[src/rtl/mips_pkg.sv]
// mips_pkg: shared opcode/funct constants, ALU control codes and FSM state encoding
package mips_pkg;

    localparam logic [5:0] OP_RTYPE = 6'b000000;
    localparam logic [5:0] OP_J     = 6'b000010;
    localparam logic [5:0] OP_BEQ   = 6'b000100;
    localparam logic [5:0] OP_ADDI  = 6'b001000;
    localparam logic [5:0] OP_ANDI  = 6'b001100;
    localparam logic [5:0] OP_ORI   = 6'b001101;
    localparam logic [5:0] OP_LW    = 6'b100011;
    localparam logic [5:0] OP_SW    = 6'b101011;

    localparam logic [5:0] FN_ADD = 6'b100000;
    localparam logic [5:0] FN_SUB = 6'b100010;
    localparam logic [5:0] FN_AND = 6'b100100;
    localparam logic [5:0] FN_OR  = 6'b100101;
    localparam logic [5:0] FN_SLT = 6'b101010;

    localparam logic [2:0] ALU_AND = 3'b000;
    localparam logic [2:0] ALU_OR  = 3'b001;
    localparam logic [2:0] ALU_ADD = 3'b010;
    localparam logic [2:0] ALU_SUB = 3'b110;
    localparam logic [2:0] ALU_SLT = 3'b111;

    typedef enum logic [3:0] {
        S_RST     = 4'd0,
        S_FETCH   = 4'd1,
        S_DECODE  = 4'd2,
        S_MEMADR  = 4'd3,
        S_MEMRD   = 4'd4,
        S_MEMWB   = 4'd5,
        S_MEMWR   = 4'd6,
        S_EXECUTE = 4'd7,
        S_ALUWB   = 4'd8,
        S_BRANCH  = 4'd9,
        S_IMMEXEC = 4'd10,
        S_IMMWB   = 4'd11,
        S_JUMP    = 4'd12
    } state_t;

    // Operation class requested by the FSM; AOP_NONE drives a quiet all-zero control
    typedef enum logic [2:0] {
        AOP_NONE  = 3'd0,
        AOP_ADD   = 3'd1,
        AOP_SUB   = 3'd2,
        AOP_FUNCT = 3'd3,
        AOP_AND   = 3'd4,
        AOP_OR    = 3'd5
    } alu_op_t;

endpackage

[src/rtl/alu_decoder.sv]
// alu_decoder: maps the FSM operation class (and R-type funct) to the 3-bit ALU control
module alu_decoder
    import mips_pkg::*;
#(
    parameter int FUNCT_W = 6
) (
    input  logic [FUNCT_W-1:0] funct,
    input  alu_op_t            alu_op,
    output logic [2:0]         alu_control
);

    logic [2:0] funct_ctrl;

    // R-type funct decode; unrecognised functs fall back to add
    always_comb begin
        funct_ctrl = ALU_ADD;
        case (funct)
            FN_ADD:  funct_ctrl = ALU_ADD;
            FN_SUB:  funct_ctrl = ALU_SUB;
            FN_AND:  funct_ctrl = ALU_AND;
            FN_OR:   funct_ctrl = ALU_OR;
            FN_SLT:  funct_ctrl = ALU_SLT;
            default: funct_ctrl = ALU_ADD;
        endcase
    end

    // Operation class selects a fixed code or defers to the funct decode
    always_comb begin
        alu_control = 3'b000;
        case (alu_op)
            AOP_ADD:   alu_control = ALU_ADD;
            AOP_SUB:   alu_control = ALU_SUB;
            AOP_FUNCT: alu_control = funct_ctrl;
            AOP_AND:   alu_control = ALU_AND;
            AOP_OR:    alu_control = ALU_OR;
            default:   alu_control = 3'b000;
        endcase
    end

endmodule

[src/rtl/mips_multicycle_ctrl.sv]
// mips_multicycle_ctrl: Moore control FSM for the multicycle MIPS datapath
// Define MIPS_LOGIC_IMM_EN to add andi/ori (zero-extended immediate logic ops).
module mips_multicycle_ctrl
    import mips_pkg::*;
#(
    parameter int OPCODE_W = 6,
    parameter int FUNCT_W  = 6
) (
    input  logic                clk,
    input  logic                rst_n,
    input  logic [OPCODE_W-1:0] opcode,
    input  logic [FUNCT_W-1:0]  funct,
    input  logic                zero,
    output logic                pc_en,
    output logic                iord,
    output logic                ir_write,
    output logic                mem_write,
    output logic                reg_write,
    output logic                reg_dst,
    output logic                mem_to_reg,
    output logic                alu_src_a,
    output logic [1:0]          alu_src_b,
    output logic [1:0]          pc_src,
    output logic [2:0]          alu_control,
    output logic                ext_zero,
    output logic                illegal_op,
    output logic [3:0]          state_dbg
);

    state_t  state, next_state;
    alu_op_t alu_op;
    alu_op_t imm_op;
    logic    imm_zx;
    logic    logic_imm;
    logic    pc_write;
    logic    branch;

`ifdef MIPS_LOGIC_IMM_EN
    assign logic_imm = (opcode == OP_ANDI) || (opcode == OP_ORI);

    // Capture the immediate flavour in DECODE so IMMEXEC/IMMWB hold it steadily
    always_ff @(posedge clk or negedge rst_n) begin
        if (!rst_n) begin
            imm_op <= AOP_ADD;
            imm_zx <= 1'b0;
        end else if (state == S_DECODE) begin
            imm_op <= (opcode == OP_ANDI) ? AOP_AND : (opcode == OP_ORI) ? AOP_OR : AOP_ADD;
            imm_zx <= logic_imm;
        end
    end
`else
    assign logic_imm = 1'b0;
    assign imm_op    = AOP_ADD;
    assign imm_zx    = 1'b0;
`endif

    // State register; reset can abort any instruction
    always_ff @(posedge clk or negedge rst_n) begin
        if (!rst_n) state <= S_RST;
        else        state <= next_state;
    end

    // Next-state and Moore outputs; DECODE also flags unsupported opcodes
    always_comb begin
        next_state = S_FETCH;
        iord       = 1'b0;
        ir_write   = 1'b0;
        mem_write  = 1'b0;
        reg_write  = 1'b0;
        reg_dst    = 1'b0;
        mem_to_reg = 1'b0;
        alu_src_a  = 1'b0;
        alu_src_b  = 2'b00;
        pc_src     = 2'b00;
        alu_op     = AOP_NONE;
        ext_zero   = 1'b0;
        illegal_op = 1'b0;
        pc_write   = 1'b0;
        branch     = 1'b0;
        case (state)
            S_RST: next_state = S_FETCH;
            S_FETCH: begin
                alu_src_b  = 2'b01;
                alu_op     = AOP_ADD;
                ir_write   = 1'b1;
                pc_write   = 1'b1;
                next_state = S_DECODE;
            end
            S_DECODE: begin
                alu_src_b  = 2'b11;
                alu_op     = AOP_ADD;
                next_state = (opcode == OP_LW || opcode == OP_SW) ? S_MEMADR :
                             (opcode == OP_RTYPE)                 ? S_EXECUTE :
                             (opcode == OP_BEQ)                   ? S_BRANCH :
                             (opcode == OP_ADDI || logic_imm)     ? S_IMMEXEC :
                             (opcode == OP_J)                     ? S_JUMP : S_FETCH;
                illegal_op = (next_state == S_FETCH);
            end
            S_MEMADR: begin
                alu_src_a  = 1'b1;
                alu_src_b  = 2'b10;
                alu_op     = AOP_ADD;
                next_state = (opcode == OP_SW) ? S_MEMWR : S_MEMRD;
            end
            S_MEMRD: begin
                iord       = 1'b1;
                next_state = S_MEMWB;
            end
            S_MEMWB: begin
                reg_write  = 1'b1;
                mem_to_reg = 1'b1;
            end
            S_MEMWR: begin
                iord      = 1'b1;
                mem_write = 1'b1;
            end
            S_EXECUTE: begin
                alu_src_a  = 1'b1;
                alu_op     = AOP_FUNCT;
                next_state = S_ALUWB;
            end
            S_ALUWB: begin
                reg_write = 1'b1;
                reg_dst   = 1'b1;
            end
            S_BRANCH: begin
                alu_src_a = 1'b1;
                alu_op    = AOP_SUB;
                pc_src    = 2'b01;
                branch    = 1'b1;
            end
            S_IMMEXEC: begin
                alu_src_a  = 1'b1;
                alu_src_b  = 2'b10;
                alu_op     = imm_op;
                ext_zero   = imm_zx;
                next_state = S_IMMWB;
            end
            S_IMMWB: begin
                alu_src_a = 1'b1;
                alu_src_b = 2'b10;
                alu_op    = imm_op;
                ext_zero  = imm_zx;
                reg_write = 1'b1;
            end
            S_JUMP: begin
                pc_src   = 2'b10;
                pc_write = 1'b1;
            end
            default: next_state = S_FETCH;
        endcase
    end

    assign pc_en     = pc_write | (branch & zero);
    assign state_dbg = state;

    alu_decoder #(.FUNCT_W(FUNCT_W)) u_alu_decoder (
        .funct       (funct),
        .alu_op      (alu_op),
        .alu_control (alu_control)
    );

endmodule
[config.mk]
export PLATFORM = ihp-sg13g2
export DESIGN_NAME = mips_multicycle_ctrl
export DESIGN_NICKNAME = d
export VERILOG_FILES = /design/src/rtl/mips_pkg.sv /design/src/rtl/alu_decoder.sv /design/src/rtl/mips_multicycle_ctrl.sv
export SDC_FILE = /design/constraint.sdc
export NUM_CORES = 1
export LEC_CHECK = 0
export CAP_MARGIN = 20
export CORE_AREA = 30 30 93 96
export CTS_CLUSTER_DIAMETER = 150
export CTS_CLUSTER_SIZE = 6
export DETAILED_ROUTE_END_ITERATION = 12
export DIE_AREA = 0 0 123 126
export DONT_BUFFER_PORTS = 1
export PLACE_DENSITY = 0.4
export SETUP_SLACK_MARGIN = 0.5
export SLEW_MARGIN = 15
export SYNTH_ARGS = -nofsm -noshare
export SYNTH_HDL_FRONTEND = slang
export SYNTH_SLANG_ARGS = --single-unit
[constraint.sdc]
create_clock -name clk -period 0.87 [get_ports clk]
set_input_delay 0.2175 -clock clk [delete_from_list [all_inputs] [get_ports clk]]
set_output_delay 0.2175 -clock clk [all_outputs]
set_load 0.02 [all_outputs]
# After elaboration in Yosys (flattened, before gate mapping)

Index checks and enable logic that the tools add are counted.
W data, S select, Z words.

Flip-flop bits (word level): 4
Output and inout port bits: 21
Word-level logic and storage cells: 59

Eq/ne operators: 26
Mux-type cells: 22
Bitwise logic cells: 2
Reductions and logical operators: 8

Operators with widths:

| operator             | number |
|---|---|
| $eq A6 B6 Y1 const B | 6 |
| $pmux W3 S4          | 2 |
| $pmux W4 S6          | 1 |
| $eq A4 B4 Y1 const B | 5 |
| $mux W4              | 5 |
| $eq A4 B3 Y1 const B | 4 |
| $pmux W2 S3          | 2 |
| $mux W1              | 10 |
| $reduce_or A5 Y1     | 2 |
| $eq A4 B1 Y1 const B | 2 |
| $eq A4 B2 Y1 const B | 2 |
| $eq A6 B2 Y1 const B | 1 |
| $eq A6 B3 Y1 const B | 1 |
| $eq A6 B4 Y1 const B | 1 |
| $logic_not A6 Y1     | 1 |
| $reduce_or A3 Y1     | 2 |
| $eq A2 B2 Y1 const B | 2 |
| $pmux W2 S2          | 1 |
| $reduce_or A2 Y1     | 2 |
| $eq A2 B3 Y1 const B | 1 |
| $eq A2 B1 Y1 const B | 1 |
| $mux W2              | 1 |
| $and A1 B1 Y1        | 1 |
| $logic_or A1 B1 Y1   | 1 |
| $or A1 B1 Y1         | 1 |

# Logic depth before layout (Yosys ltp)

Gate-level depths: netlist of the first run.

Word-level depth: 8
Depth in mapped cells: 5
Depth with buffers taken out: 4

# Modules after synthesis

Synthesis of the first run repeated with hierarchy kept, for this count alone.

Cell total of the unflattened synthesis: 96
Area, all modules: 1094.0 um^2

By module, submodules not included:

| module               | instances | cells an instance | area each (um^2) | sequential area each (um^2) |
|---|---|---|---|---|
| mips_multicycle_ctrl | 1         | 77                | 914.4            | 196.0 |
| alu_decoder          | 1         | 19                | 179.6            | 0.0 |

# Least setup slack after synthesis of the first run

OpenSTA, ideal clock, no wires.

Path kind: flip-flop to output port
From: reg state[0], in the netlist state_dbg[0]
To: out alu_control[2]
Arrival: 843 ps
Data required time: 652 ps
Setup slack: -190 ps
Cell stages (with the launch flop): 5
Buffers on the path: 1
Cell sequence: dfrbpq_1 -> buf_8 -> nand2_1 -> nor2_1 -> nand2b_1

Cells in the longest elaborated chain, start to end: 5
Elaborated cells between the ends (all ways): 14
Classes of those cells: 11 x eq/ne; 2 x mux; 1 x reduce/logical

Ends and longest elaborated chain:

| item                                 | line                       | source |
|---|---|---|
| start, declared                      | mips_multicycle_ctrl.sv:30 | `state_t state, next_state;` |
| start signal, assigned               | mips_multicycle_ctrl.sv:60 | `else state <= next_state;` |
| $eq A4 B1 Y1 (tied with other cells) | mips_multicycle_ctrl.sv:80 | `case (state)` |
| $reduce_or A5 Y1 (no source line)    | --                         |  |
| $pmux W2 S3 *                        | mips_multicycle_ctrl.sv:80 |  |
| $eq A2 B3 Y1 (tied with other cells) | alu_decoder.sv:30          | `case (alu_op)` |
| $pmux W3 S4 *                        | alu_decoder.sv:30          |  |
| end, declared                        | mips_multicycle_ctrl.sv:24 | `output logic [2:0] alu_control,` |

Every way passes the cells marked *; elsewhere a longest branch is shown, timed or not.

# Final worst setup path of the first run

From: reg state[0], in the netlist state_dbg[0]
To: reg state[3], in the netlist state_dbg[3]

Cells in the longest elaborated chain, start to end: 2
Elaborated cells between the ends (all ways): 7
Classes of those cells: 6 x eq/ne; 1 x mux

Ends and longest elaborated chain:

| item                                 | line |
|---|---|
| $eq A4 B4 Y1 (tied with other cells) | mips_multicycle_ctrl.sv:80 |
| $pmux W4 S6 *                        | mips_multicycle_ctrl.sv:80 |
| net next_state[3]                    | mips_multicycle_ctrl.sv:30 |

The timed path passes the listed nets; every way through them passes the cells marked *.

==> results of run 1 <==
cell type report:
type	count	share of cell area [%]
multi-input cells	70	44.90
flip-flops and latches	4	11.53
tie cells	1	0.4119
inverters	4	1.648
clock buffers	3	1.545
repair buffers	57	39.96
report_power, final:
part / total (uW) / internal (uW) / switching (uW)
registers: 439 / 360 / 79.1
logic: 1850 / 1060 / 796
clock network: 112 / 67.2 / 44.9
total: 2410 / 1490 / 920
metrics by stage:
step / instances / hold slack [ns]
after global placement: 118 / 0.3172
after floorplan: 84 / 0.3146
after global routing: 139 / 0.1679
final: 139 / 0.1763
after detailed placement: 118 / 0.3174
after CTS: 134 / 0.1767
worst register-to-register path: stages, from the launching register on:
cell	delay (ns)
dfrbpq_2	0.22
buf_8	0.09
nor2_2	0.03
a22oi_1	0.12
buf_1	0.10
buf_1	0.07
buf_1	0.07
buf_1	0.06
buf_1	0.06
buf_1	0.07
a21oi_2	0.05
cell usage in the layout (no fill, tap or decap), types with 3 or more instances in the layout:
cell type  count
o21ai_1        6
nand3_1        6
dfrbpq_2       4
buf_1         33
buf_8         12
nor2_2         9
nor2b_2        6
nor3_2         4
nand2b_1       8
buf_2         13
a22oi_1        4
a21oi_1        3
path summary, 6_finish.rpt:
check                      slack, ns         start      endpoint  cells past startpoint
setup reg to reg               -0.18  state_dbg[0]  state_dbg[3]                     10
max in group asynchronous       0.67         rst_n  state_dbg[0]                      0
min in group clk                0.23     opcode[3]  state_dbg[1]                      2
hold / removal                  0.18         rst_n  state_dbg[1]                      0
setup / recovery               -0.18  state_dbg[0]  state_dbg[3]                     10
hold reg to reg                 0.33  state_dbg[1]  state_dbg[3]                      2
repair_timing:
item / in CTS / in global routing
pin swaps: 18 / 5
resized for setup: 25 / 19
endpoints found under the setup margin: 24 / 24
setup buffers: 13 / 5
cloned: 0 / 0
metal layers:
| layer | up-vias | track usage [%] | wire (um) |
|---|---|---|---|
| Metal1 | 400 | - | - |
| Metal2 | 322 | 7.290 | 1941 |
| Metal3 | 2 | 4.638 | 1539 |
| Metal4 | 0 | 0 | 0 |
| Metal5 | - | 0 | 0 |
cells by family after synthesis:
kind of cell / share of synthesized area (%)
XOR/XNOR: 3.014
other: 0.7534
flip-flops: 20.34
buffers and inverters: 9.794
AND/OR/NAND/NOR: 49.91
AO/OA/AOI/OAI: 16.18
==> impl_metrics.tcl, run 1 <==
set metrics [dict create \
    port-buffer-count 0 \
    cts-root-buf "buf_2" \
    maxCapViolations 0 \
    setup_tns_ns -2.189 \
    fin_crit_sh_pct 121.1 \
    placed_cell_area_um2 1305 \
    grt_setup_unrepaired "yes" \
    finalSetupViolations 18 \
    cts_tree "done" \
    cp-end-kind "register" \
    synth_seq_cells 4 \
    place_ws_ns -0.06568 \
    syn_avg_cell_area_um2 11.47 \
    core_area_um2 4010 \
    layout-drive-gt1-share_pct 45.32 \
    multi_input_area_um2 791.1 \
    num_rows 17 \
    dp_hpwl_mm 2.807 \
    die_height_um 126 \
    crit_required_ns 0.89 \
    floorplan.initialDensity_pct 24.03 \
    power.density_nw_per_um2 1366 \
    cts_hold_buf 0 \
    drv_fanout 0 \
    worst_slack_ns -0.1836 \
    synth_fp_nets 99 \
    viasPerCell 5.209 \
    cp_num_buf_inv 7 \
    power.leakage_uw 0.1532 \
    grt_use_total_pct 2.899 \
    crit_slowest_cell "dfrbpq_2" \
    cp_common_cell "buf_1" \
    post_drt_wl_per_cell_um 25.05 \
    grt_max_degree 9 \
    slew_headroom_pct 94.30 \
    violations "setup timing" \
    htree_levels 1 \
    nNetsFinal 156 \
    ant_nets 0 \
    clk_latency_ns 0.14 \
    antenna_found_initial 0 \
    max_stage_delay_ns 0.22 \
    firstDrtPassIters 4 \
    grt_pass1_vias 747 \
    critPathLaunchType "register" \
    synth_warnings 1 \
    hold_viol_final 0 \
    synth_area_leaders "dfrbpq_1 20%, nand2b_1 9.4%, nor2b_1 7.5%, nor2_1 6.8%, nand3_1 5.7%" \
    ir_drop_mv 9.328 \
    diodes 0 \
    yosysUniqueCellTypes 28 \
    synthesis.area_um2 963.4 \
    path_clk_slew_ns 0.03 \
    fillers 265 \
    fmax_mhz 949.1 \
    n_tap_cell 0 \
    slew_violations 0 \
    grt_pass1_wl_mm 4.932 \
    die_area_um2 15500 \
    cts_buffers 3 \
    place_congestion 0.5026 \
    finClkSkew_ns 0.001618 \
    setup.worst_path.class "register to register" \
    crit_family "buffers and inverters" \
    period_minus_slack_ns 1.054 \
    hp-class "input port to async pin" \
    grt_remaining_overflow 0 \
    synth_commonest_cells "10 x nand2b_1, 9 x nor2_1, 8 x nor2b_1, 6 x nand3_1, 6 x o21ai_1" \
    synth_flop_cell "dfrbpq_1" \
    seq_area_frac_synth_pct 20.34 \
    yosysMostFrequentCell "nand2b_1" \
    fin_util_pct 43.94 \
    detail_route.iter0.violations 32 \
    synthToLayoutAreaGrowth_pct 82.86 \
    synth_top_cell_by_area "dfrbpq_1" \
    wirelength_mm 3.482 \
    io_pins 36 \
    crit_fanout 5 \
    cts_sinks 4 \
    die_w_um 123 \
    path_cells "buf_8, nor2_2, a22oi_1, buf_1, buf_1, buf_1, buf_1, buf_1, buf_1, a21oi_2" \
    power_uw 2406 \
    cp_data_arrival_time_ns 1.07 \
    seq_area_um2 203.2 \
    worstMarginPinSlew_ns 0.1429 \
    clock_path_buffers 2 \
    drc 0 \
    yosysTopAreaCellShare_pct 20.34 \
    syn_inst 84 \
    final_cell_area_um2 1762 \
    dr_total_vias 724 \
    status "complete, but fails checks" \
    largest_reg_flops 4 \
]
(Power assumes the default switching activity.)
==> inputs of run 2 (changes only) <==
Settings changed: SKIP_CTS_REPAIR_TIMING set to 1.
==> run 2 against run 1 <==
Net effect:
- the run still ends with setup timing unresolved
- clock skew grew 0.0013 ns
- fmax is essentially flat
- via count shrank 2.8%
- power shrank 8.2%
- clock power is essentially flat
- clock-buffer cell count is the same
- cell area shrank 5.4%
- final cell count shrank 3.6%
- sequential power shrank 1%
- first-iteration DRC count shrank 44%
- register-to-register slack gained 0.16 ns
- critical path type is now register to primary output
==> impl_metrics.tcl, run 2 (synthesis gave the netlist of run 1 again) <==
set metrics [dict create \
    status "complete, but fails checks" \
    violations "setup timing" \
    finClkSkew_ns 0.002945 \
    core_area_um2 4010 \
    nNetsFinal 151 \
    worstMarginPinSlew_ns 0.1457 \
    num_rows 17 \
    drv_fanout 0 \
    htree_levels 1 \
    viasPerCell 5.254 \
    dp_hpwl_mm 2.807 \
    clock_path_buffers 2 \
    finalSetupViolations 17 \
    grt_setup_unrepaired "yes" \
    seq_power_share_pct 19.6 \
    cp-end-kind "primary output" \
    ant_nets 0 \
    io_pins 36 \
    grt_pass1_wl_mm 4.629 \
    grt_max_degree 9 \
    fmax_mhz 948.6 \
    floorplan.initialDensity_pct 24.03 \
    crit_fanout 6 \
    layout_commonest_cell "buf_1" \
    worst_slack_ns -0.1842 \
    power.density_nw_per_um2 1325 \
    power.leakage_uw 0.1553 \
    die_area_um2 15500 \
    cts_tree "done" \
    dr_total_vias 704 \
    cts_sinks 4 \
    clkPwrFrac_pct 5.1 \
    period_minus_slack_ns 1.054 \
    synthToLayoutAreaGrowth_pct 73.07 \
    setup_tns_ns -2.062 \
    slew_headroom_pct 94.19 \
    seq_area_um2 203.2 \
    fillers 280 \
    hold_viol_final 0 \
    n_tap_cell 0 \
    placed_cell_area_um2 1305 \
    slew_violations 0 \
    crit_required_ns 0.65 \
    grt_pass1_vias 713 \
    largest_reg_flops 4 \
    layout-drive-gt1-share_pct 45.52 \
    grt_use_total_pct 2.706 \
    cp_data_arrival_time_ns 0.84 \
    final_cell_area_um2 1667 \
    setup.worst_path.class "register to primary output" \
    clk_latency_ns 0.14 \
    port-buffer-count 0 \
    intPower_uw 1339 \
    wirelength_mm 3.385 \
    final_cell_mix "27 x buf_1, 16 x buf_2, 10 x nor2_2, 9 x nand2b_1, 9 x buf_8" \
    drc 0 \
    antenna_found_initial 0 \
    post_drt_wl_per_cell_um 25.26 \
    firstDrtPassIters 4 \
    power_switching_uw 870.0 \
    multi_input_area_um2 772.9 \
    cts-root-buf "buf_2" \
    detail_route.iter0.violations 18 \
    ir_drop_mv 15.68 \
    diodes 0 \
    path_clk_slew_ns 0.03 \
    die_w_um 123 \
    comb_power_share_pct 75.3 \
    grt_remaining_overflow 0 \
    place_congestion 0.5026 \
    critPathLaunchType "register" \
    cts_buffers 3 \
    maxCapViolations 0 \
    fin_crit_sh_pct 121.2 \
    die_height_um 126 \
    switching_share_pct 39.38 \
    hp-class "input port to async pin" \
]
[run 2: final timing paths]
check	startpoint	end	slack, ns	cells past startpoint
worst min-delay path	rst_n	state_dbg[1]	0.17	0
max in group asynchronous	rst_n	state_dbg[0]	0.67	0
worst max-delay path	state_dbg[0]	alu_src_a	-0.18	6
worst max register to register	state_dbg[0]	state_dbg[1]	-0.02	7
worst min register to register	state_dbg[1]	state_dbg[3]	0.34	2
min in group clk	opcode[3]	state_dbg[1]	0.22	2
[run 2: per-layer routing]
metal | share of wire, % | routed length [um] | global-route usage [%]
Metal2 | 55 | 1851 | 6.603
Metal3 | 45 | 1530 | 4.480
Metal4 | 0.089 | 3 | 0
Metal5 | 0 | 0 | 0
[run 2: power groups by stage]
| stage | Combinational (uW) | Clock (uW) | Sequential (uW) |
|---|---|---|---|
| 2_1_floorplan | 755 | 0 | 454 |
| 3_3_place_gp | 1160 | 0 | 436 |
| 3_5_place_dp | 1170 | 0 | 436 |
| 4_1_cts | 1170 | 113 | 434 |
| 5_1_grt | 1790 | 123 | 442 |
| 6_report | 1660 | 113 | 433 |
[run 2: worst max-delay path, stage by stage, from the launching register on]
cell and delay [ns]:
dfrbpq_2 0.23, buf_8 0.10, nand2b_1 0.05, buf_2 0.08, nand2_1 0.06, a22oi_1 0.11
inv_2 0.08
[run 2: metrics by stage]
stage               power [uW]  hold WS [ns]  setup WS (ns)  instances  util, %
CTS                       1718        0.1767        -0.1826        121    33.21
floorplan                 1209        0.3146       -0.02710         84        -
finish                    2209        0.1749        -0.1842        134    41.58
global placement          1599        0.3172       -0.06519        118    32.53
detailed placement        1603        0.3174       -0.06568        118    32.53
global route              2357        0.1679        -0.2391        134    41.58
[run 2: layout make-up]
cell class	count	share of cell area, %
inverters	4	1.523
clock buffers	3	1.632
tie cells	1	0.4353
repair buffers	52	37.87
multi-input cells	70	46.35
flip-flops and latches	4	12.19
==> inputs of run 3 (changes only) <==
==> constraint.sdc (replaced) <==
create_clock -name clk -period 0.87 [get_ports clk]
set_input_delay 0.174 -clock clk [delete_from_list [all_inputs] [get_ports clk]]
set_output_delay 0.174 -clock clk [all_outputs]
set_load 0.02 [all_outputs]
==> run 3 against run 2 <==
Net effect:
- the run still ends with setup timing unresolved
- final cell count fell by 9.0%
- sequential share of layout area increased by 1.3 points
- cell area is 9.4% lower
- sequential power is 2% lower
- non-clock buffer count down 12
- core utilization is 3.9 points lower
- combinational power decreased by 7%
- critical path type unchanged
- largest power group unchanged
- highest routed layer unchanged
==> impl_metrics.tcl, run 3 (synthesis gave the netlist of run 1 again) <==
set metrics [dict create \
    dr_total_vias 674 \
    fin_crit_sh_pct 114.6 \
    finalSetupViolations 15 \
    place_congestion 0.5184 \
    busiest_layer "Metal2" \
    n_tap_cell 0 \
    die_area_um2 15500 \
    power.leakage_uw 0.1654 \
    firstDrtPassIters 3 \
    fmax_mhz 1003 \
    cp_num_buf_inv 3 \
    clk_latency_ns 0.14 \
    worstMarginPinSlew_ns 0.2091 \
    period_minus_slack_ns 0.9969 \
    grt_max_degree 9 \
    finalNonFillerCells 122 \
    path_clk_slew_ns 0.03 \
    num_rows 17 \
    cp_data_arrival_time_ns 0.82 \
    crit_fanout 6 \
    cp-end-kind "primary output" \
    grt_setup_unrepaired "yes" \
    gr-usage-metal3_pct 4.007 \
    synthToLayoutAreaGrowth_pct 56.87 \
    drv_fanout 0 \
    cts_tree "done" \
    setup.worst_path.class "register to primary output" \
    cts_buffers 3 \
    largest_reg_flops 4 \
    port-buffer-count 0 \
    crit_slowest_cell "dfrbpq_2" \
    crit_family "buffers and inverters" \
    grt_remaining_overflow 0 \
    viasPerCell 5.525 \
    power.density_nw_per_um2 1378 \
    maxCapViolations 0 \
    grt_use_total_pct 2.622 \
    placed_cell_area_um2 1216 \
    io_pins 36 \
    finClkSkew_ns 0.001569 \
    crit_required_ns 0.70 \
    critPathLaunchType "register" \
    post_drt_wl_per_cell_um 26.37 \
    antenna_found_initial 0 \
    nNetsFinal 139 \
    grt_pass1_vias 664 \
    die_height_um 126 \
    cts-root-buf "buf_2" \
    dp_hpwl_mm 2.716 \
    diodes 0 \
    hp-class "input port to async pin" \
    comb_power_share_pct 74.1 \
    layout_commonest_cell "buf_1" \
    hold_viol_final 0 \
    seq_power_share_pct 20.4 \
    place_ws_ns -0.03202 \
    intPower_uw 1245 \
    clock_path_buffers 2 \
    drc 0 \
    dp.cells 108 \
    ant_nets 0 \
    use_metal4_pct 0 \
    violations "setup timing" \
    metal2_usage_pct 6.842 \
    die_w_um 123 \
    wirelength_mm 3.217 \
    power_switching_uw 837.4 \
    floorplan.initialDensity_pct 24.03 \
    final_cell_area_um2 1511 \
    path_cells "buf_1, or2_2, buf_2, a21oi_2, buf_8" \
    max_stage_delay_ns 0.20 \
    cts_sinks 4 \
    switching_share_pct 40.21 \
    htree_levels 1 \
    slew_headroom_pct 91.66 \
    fin_util_pct 37.69 \
    core_area_um2 4010 \
    worst_slack_ns -0.1269 \
    layout-drive-gt1-share_pct 46.72 \
    detail_route.iter0.violations 3 \
    grt_pass1_wl_mm 4.406 \
    clkPwrFrac_pct 5.5 \
    final_cell_mix "19 x buf_1, 14 x buf_2, 9 x nor2_2, 7 x nand2b_1, 7 x buf_8" \
    slew_violations 0 \
    ir_drop_mv 7.502 \
    status "complete, but fails checks" \
]
## run 3: worst paths after layout
kind	slack, ns	cells past startpoint	end	from
min	0.13	0	state_dbg[0]	rst_n
min reg2reg	0.35	2	state_dbg[3]	state_dbg[1]
max reg2reg	0.04	6	state_dbg[1]	state_dbg[2]
max in group asynchronous	0.72	0	state_dbg[1]	rst_n
max	-0.13	5	alu_src_b[0]	state_dbg[2]
min in group clk	0.18	2	state_dbg[1]	opcode[3]
## run 3: routing by layer
| metal | vias up | wire [um] |
|---|---|---|
| Metal1 | 363 | - |
| Metal5 | - | 0 |
| Metal4 | 0 | 7 |
| Metal2 | 307 | 1822 |
| Metal3 | 4 | 1386 |
## run 3: metrics by stage
step	hold slack, ns	setup TNS, ns	total power, uW
3_3_place_gp	0.2742	-0.01238	1575
2_1_floorplan	0.2711	0	1209
3_5_place_dp	0.2747	-0.03202	1566
4_1_cts	0.1295	-1.790	1687
5_1_grt	0.1250	-2.181	2213
6_report	0.1304	-1.428	2082
## run 3: final cells by class
| cell class | instances | area, um2 |
|---|---|---|
| Fill cell | 275 | 2498 |
| Multi-Input combinational cell | 70 | 767.5 |
| Timing Repair Buffer | 40 | 477.2 |
| Sequential cell | 4 | 203.2 |
| Inverter | 4 | 29.03 |
| Clock buffer | 3 | 27.22 |
| Tie cell | 1 | 7.258 |
## run 3: power groups by stage
stage,Clock [uW],Combinational [uW],Sequential [uW]
global placement,0,1150,428
global route,123,1660,431
floorplan,0,755,454
detailed placement,0,1130,432
finish,115,1540,424
CTS,117,1140,428
